### src/rtl/led_seq_pkg.sv
// Shared types and pure helpers for the LED sequencer: pattern modes,
// per-mode period length and the per-LED decode.
package led_seq_pkg;

    typedef enum logic [1:0] {
        JOHNSON = 2'b00,
        BOUNCE  = 2'b01,
        RING    = 2'b10,
        BAR     = 2'b11
    } mode_t;

    function automatic int unsigned period(input mode_t mode, input int unsigned width);
        int unsigned p;
        case (mode)
            JOHNSON: p = 2 * width;
            BOUNCE:  p = 2 * width - 2;
            default: p = width;
        endcase
        return p;
    endfunction

    // Decides whether LED idx is lit for a given mode and phase.
    function automatic logic led_on(input mode_t mode, input int unsigned ph,
                                    input int unsigned idx, input int unsigned width);
        logic on;
        on = 1'b0;
        case (mode)
            JOHNSON: on = (ph < width) ? (idx < ph) : (idx >= ph - width);
            BOUNCE:  on = (ph < width) ? (idx == ph) : (idx == 2 * width - 2 - ph);
            RING:    on = (idx == ph);
            BAR:     on = (idx <= ph);
            default: on = 1'b0;
        endcase
        return on;
    endfunction

endpackage

### src/rtl/step_prescaler.sv
// Free-running step prescaler: TC pulses once every PRESCALE enabled cycles;
// CLR restarts the count and suppresses the pulse on that cycle.
module step_prescaler #(
    parameter int PRESCALE = 1250000
) (
    input  logic CLK,
    input  logic RSTn,
    input  logic ENABLE,
    input  logic CLR,
    output logic TC
);

    localparam int CW = (PRESCALE > 1) ? $clog2(PRESCALE) : 1;
    localparam logic [CW-1:0] PC_LAST = CW'(PRESCALE - 1);

    logic [CW-1:0] pc;

    always_ff @(posedge CLK or negedge RSTn) begin
        if (!RSTn) begin
            pc <= '0;
        end else if (CLR) begin
            pc <= '0;
        end else if (ENABLE) begin
            pc <= (pc == PC_LAST) ? '0 : pc + CW'(1);
        end
    end

    // RSTn gating keeps TC low in reset even when PRESCALE is 1.
    assign TC = RSTn && ENABLE && !CLR && (pc == PC_LAST);

endmodule

### src/rtl/led_sequencer.sv
// WIDTH-LED pattern generator: prescaled phase counter with direction control,
// four run-time patterns and a wrap pulse at the end of each pattern period.
module led_sequencer
    import led_seq_pkg::*;
#(
    parameter int WIDTH    = 8,
    parameter int PRESCALE = 1250000
) (
    input  logic             CLK,
    input  logic             RSTn,
    input  logic             ENABLE,
    input  logic [1:0]       MODE,
    input  logic             DIR,
    output logic [WIDTH-1:0] LEDS,
    output logic             STEP,
    output logic             WRAP
);

    localparam int PHW = $clog2(2 * WIDTH);

    mode_t          mode_q;
    logic           mode_chg;
    logic           step;
    logic           wrap;
    logic [PHW-1:0] ph;
    logic [PHW-1:0] ph_last;
    logic [PHW-1:0] ph_next;

    assign mode_chg = (mode_t'(MODE) != mode_q);

    step_prescaler #(
        .PRESCALE(PRESCALE)
    ) u_prescaler (
        .CLK   (CLK),
        .RSTn  (RSTn),
        .ENABLE(ENABLE),
        .CLR   (mode_chg),
        .TC    (step)
    );

    always_comb begin
        ph_last = PHW'(period(mode_q, WIDTH) - 32'd1);
        ph_next = ph;
        wrap    = 1'b0;
        if (step) begin
            if (DIR) begin
                if (ph == '0) begin
                    ph_next = ph_last;
                    wrap    = 1'b1;
                end else begin
                    ph_next = ph - PHW'(1);
                end
            end else begin
                if (ph == ph_last) begin
                    ph_next = '0;
                    wrap    = 1'b1;
                end else begin
                    ph_next = ph + PHW'(1);
                end
            end
        end
    end

    // A mode change restarts the new pattern at phase 0 so PH stays in range.
    always_ff @(posedge CLK or negedge RSTn) begin
        if (!RSTn) begin
            mode_q <= JOHNSON;
            ph     <= '0;
        end else begin
            mode_q <= mode_t'(MODE);
            ph     <= mode_chg ? '0 : ph_next;
        end
    end

    for (genvar i = 0; i < WIDTH; i++) begin : g_leds
        assign LEDS[i] = led_on(mode_q, 32'(ph), i, WIDTH);
    end

    assign STEP = step;
    assign WRAP = wrap;

endmodule

### config.mk
export PLATFORM = asap7
export DESIGN_NAME = led_sequencer
export DESIGN_NICKNAME = d
export VERILOG_FILES = /design/src/rtl/led_seq_pkg.sv /design/src/rtl/step_prescaler.sv /design/src/rtl/led_sequencer.sv
export SDC_FILE = /design/constraint.sdc
export NUM_CORES = 1
export LEC_CHECK = 0
export ABC_AREA = 0
export BUFFER_PORTS_ARGS = -buffer_cell BUFx4_ASAP7_75t_R
export CELL_PAD_IN_SITES_DETAIL_PLACEMENT = 1
export CELL_PAD_IN_SITES_GLOBAL_PLACEMENT = 1
export CORE_MARGIN = 2.5
export CORE_UTILIZATION = 28
export CORNER = BC
export DETAILED_ROUTE_END_ITERATION = 10
export GPL_TIMING_DRIVEN = 1
export HOLD_SLACK_MARGIN = 5.0
export PLACE_DENSITY = 0.65
export SETUP_SLACK_MARGIN = 15.0
export SYNTH_ARGS = -nofsm -noshare
export SYNTH_HDL_FRONTEND = slang
export SYNTH_SLANG_ARGS = --single-unit
### constraint.sdc
# times in ps, capacitances in fF
create_clock -name CLK -period 270 [get_ports CLK]
set_input_delay 13.5 -clock CLK [delete_from_list [all_inputs] [get_ports CLK]]
set_output_delay 13.5 -clock CLK [all_outputs]
set_load 5 [all_outputs]
==> impl_summary.txt <==
----------------------------------------------------
[Drt]
  Number of search-and-repair iterations in the first detailed-routing pass ... 3
  Initial detailed-routing violation count ... 39
  Via count ... about 2,600
  Total length of routed wires ... approximately 730 µm
  Detailed-route vias per instance ... about 6.6
  Drc violations ... 0
  Antenna-violating nets left ... 0
  DR WL/cell ... around 1.9 µm

[Setup path]
  Sum of buffers and inverters on the critical path ... 1
  Most Frequent Cell on Critical Path ... OR4x1_ASAP7_75t_R
  Crit path max-delay cell type ... DFFASRHQNx1_ASAP7_75t_R
  Cells traversed along the worst timing path ... OR4x2 > BUFx3 > OR4x1 > OR4x1 > XOR2x2 > AND2x2
  Critical Path RT ... approximately 300 ps
  Data arrival time of the critical path ... 276 ps
  Startpoint kind of the worst setup timing path ... flop
  Worst Setup Path Type ... flop to flop
  Top delay family on crit path ... simple AND/OR/NAND/NOR gates
  CP Max Fanout ... 8
  Type of destination of the critical path ... flop
  Crit-path max cell delay ... ~51 ps

[Synth]
  Cell variety after synth ... 36
  Post-synthesis cell count ... 252
  Most instantiated flip-flop cell in the synthesis netlist ... DFFASRHQNx1_ASAP7_75t_R
  Synth top area share ... 0.3138
  Portion of the post-synthesis area used by sequential elements ... 0.3138
  Average size of a mapped cell ... around 0.13 µm²
  Cell Area, Synth ... between 30 and 40 µm²
  Share of synthesized flip-flops with an asynchronous set or reset ... 1.000
  Total number of yosys warnings ... 1
  Top cell type by total area after synthesis ... DFFASRHQNx1_ASAP7_75t_R
  Largest cells by area after synthesis ... DFFASRHQNx1_ASAP7_75t_R 31%, AND2x2_ASAP7_75t_R 5.9%, AND3x1_ASAP7_75t_R 5.6%
  Total of flip-flops plus latches after synthesis ... 27

[CTS]
  Clk buf depth ... 2
  Clock edge transition at the registers on the reported setup and hold paths ... around 22 ps
  Clock root buffer ... BUFx4_ASAP7_75t_R
  Clock sink count ... 27
  # H-tree levels ... 1
  Clock tree from TritonCTS ... done
  Clock buffers created by TritonCTS ... 3
  Insertion delay of the later-clocked pin in the worst-skew pair ... 42 ps

[Global routing]
  GRT M2 Usage ... 0.08285
  M4 usage in global routing ... 0.005526
  Number of global-route vias before repair ... around 2,400
  Largest net degree at the start of global routing ... 28
  Global-route congestion overflow total ... 0
  Global-route wire length before repair ... about 1200 µm
  Most used routing layer ... M2
  Combined global-route utilization of all metal layers ... 0.03515
  Fraction of M3 tracks used by global routing ... 0.07350

[Floorplanning]
  Initial Utilization ... 0.2882
  Height of the die ... roughly 16 µm
  Row cnt ... 39
  Die W ... between 15 and 20 µm
  Area enclosed by the die boundary ... 249.4 µm²
  IO Pins ... 16
  Floorplan core area ... between 100 and 150 µm²

[Final layout]
  Diode count ... 0
  Filler cells ... about 670
  Core occupancy in the finished layout ... 0.3514
  Sequential standard cell area ... about 10 µm²
  NumNets Final ... 321
  Area of combinational cells with multiple inputs ... slightly above 20 µm²
  Area growth, synth to finish ... 21.91%
  Proportion of layout cells with a drive suffix above 1 ... 0.3854

[Power]
  Total design power ... between 200 and 250 µW
  Peak supply drop ... 2.320 mV
  Areal power density over the cells ... just under 6000 mW/mm²
  Leakage power of the design ... around 0.023 µW

[STA]
  Fmax ... 4.054 GHz
  Total count of hold-check failures in the final report ... 0
  Transition at the pin with the smallest max-transition slack ... about 90 ps
  Slew Limit Fails ... 0
  Tmin final ... ~250 ps
  Worst hold slack after final layout ... slightly below 9 ps
  Clock Skew ... approximately 2.8 ps
  Final sum of negative setup slack ... 0 ps
  Setup repair after global routing missed its margin ... no
  Least setup slack across all paths after layout ... about 23 ps
  Setup violations, final ... 0
  Part of the cycle the worst path needs ... 0.9137
  Worst-case headroom to the max-slew limit ... 0.7178

[Outcome]
  Status ... finished, final reports clean

[Place]
  Final estimated routing congestion in global placement ... 0.5205
  Final HPWL DP ... between 500 and 600 µm
  IO Port Bufs ... 15
  Post-Place Setup Slack ... 36.36 ps

[Min path]
  Kind of path behind the tightest hold check ... input port to flop

[Flow run]
  Max-cap violation count ... 0

----------------------------------------------------
==> layout by cell type, fill, tap and decap left out, types with 11 or more instances in the layout <==
cell type,n
AO21x1_ASAP7_75t_R,19
AND2x2_ASAP7_75t_R,22
BUFx3_ASAP7_75t_R,25
BUFx4_ASAP7_75t_R,18
AND3x1_ASAP7_75t_R,21
INVx1_ASAP7_75t_R,16
TIEHIx1_ASAP7_75t_R,27
OR3x1_ASAP7_75t_R,17
DFFASRHQNx1_ASAP7_75t_R,27
XOR2x2_ASAP7_75t_R,11
==> per-layer routing <==
layer,up-vias,wire length [µm]
M2,1478,304
M6,0,0
M3,101,373
M1,1002,-
M5,0,13
M7,-,0
M4,13,42
==> kinds of logic (layout without fill, tap and decap cells) <==
family          after synthesis  in the layout  synth area share
compound gates               62             62            0.2155
xor+xnor                     16             16           0.07868
buf+inv                      36             72           0.06795
flops                        27             27            0.3138
other cells                   1             27          0.001341
simple gates                110            110            0.3228
==> what timing repair did <==
item,4_1_cts,5_1_grt
hold buffers,9,1
setup endpoints to repair,2,1
setup buffers,4,14
pin swaps,2,2
gates resized for setup,1,1
endpoints found under the hold margin,33,2
==> metrics by stage <==
step	cell area, µm²	instances
after global routing	39.76	392
after floorplan	33.75	278
final	39.76	392
after detailed placement	36.79	360
after CTS	38.45	377
after global placement	36.79	360
==> layout make-up <==
cell class,count,area share
Clock buffer,4,0.01357
Inverter,17,0.01907
Multi-Input combinational cell,188,0.5075
Sequential cell,27,0.2574
Tap cell,78,0.05721
Tie cell,27,0.02970
Timing Repair Buffer,51,0.1155
==> where the power goes <==
part | total, µW | switching, µW | internal [µW]
Clock | 98.7 | 46.8 | 51.9
Sequential | 86.3 | 1.14 | 85.1
Combinational | 45.7 | 27.8 | 17.9
Total | 231 | 75.7 | 155
==> synthesized netlist by cell type, drive strengths merged (3+ instances only) <==
master and n:
DFFASRHQN 27, AND2 23, AND3 22, AO21 19, BUF 19, INV 17
OR3 17, NOR2 11, XOR2 11, AND4 9, AO32 9, OAI21 9
NAND2 7, OA21 7, OR2 7, OR4 6, OA211 5, XNOR2 5
AO221 4, OR5 3
==> state kept, by name (all words and copies together) (netlist names) <==
name / flops
u_prescaler.pc: 21
ph: 4
mode_q: 2
==> worst register-to-register path, stage delays in order, from the launching register on <==
cell                     delay [ps]
DFFASRHQNx1_ASAP7_75t_R          51
OR4x2_ASAP7_75t_R                44
BUFx3_ASAP7_75t_R                19
OR4x1_ASAP7_75t_R                44
OR4x1_ASAP7_75t_R                36
XOR2x2_ASAP7_75t_R               26
AND2x2_ASAP7_75t_R               15
==> path summary, 6_finish.rpt <==
kind / startpoint / end / slack (ps) / depth (start not counted)
max: u_prescaler.pc[2] / u_prescaler.pc[17] / 23 / 6
min: DIR / ph[2] / 9 / 4
max reg2reg: u_prescaler.pc[2] / u_prescaler.pc[17] / 23 / 6
min reg2reg: u_prescaler.pc[20] / u_prescaler.pc[20] / 54 / 2
max in group asynchronous: RSTn / u_prescaler.pc[8] / 237 / 3
min in group asynchronous: RSTn / u_prescaler.pc[16] / 11 / 3
Power figures use the tool's default switching activity.
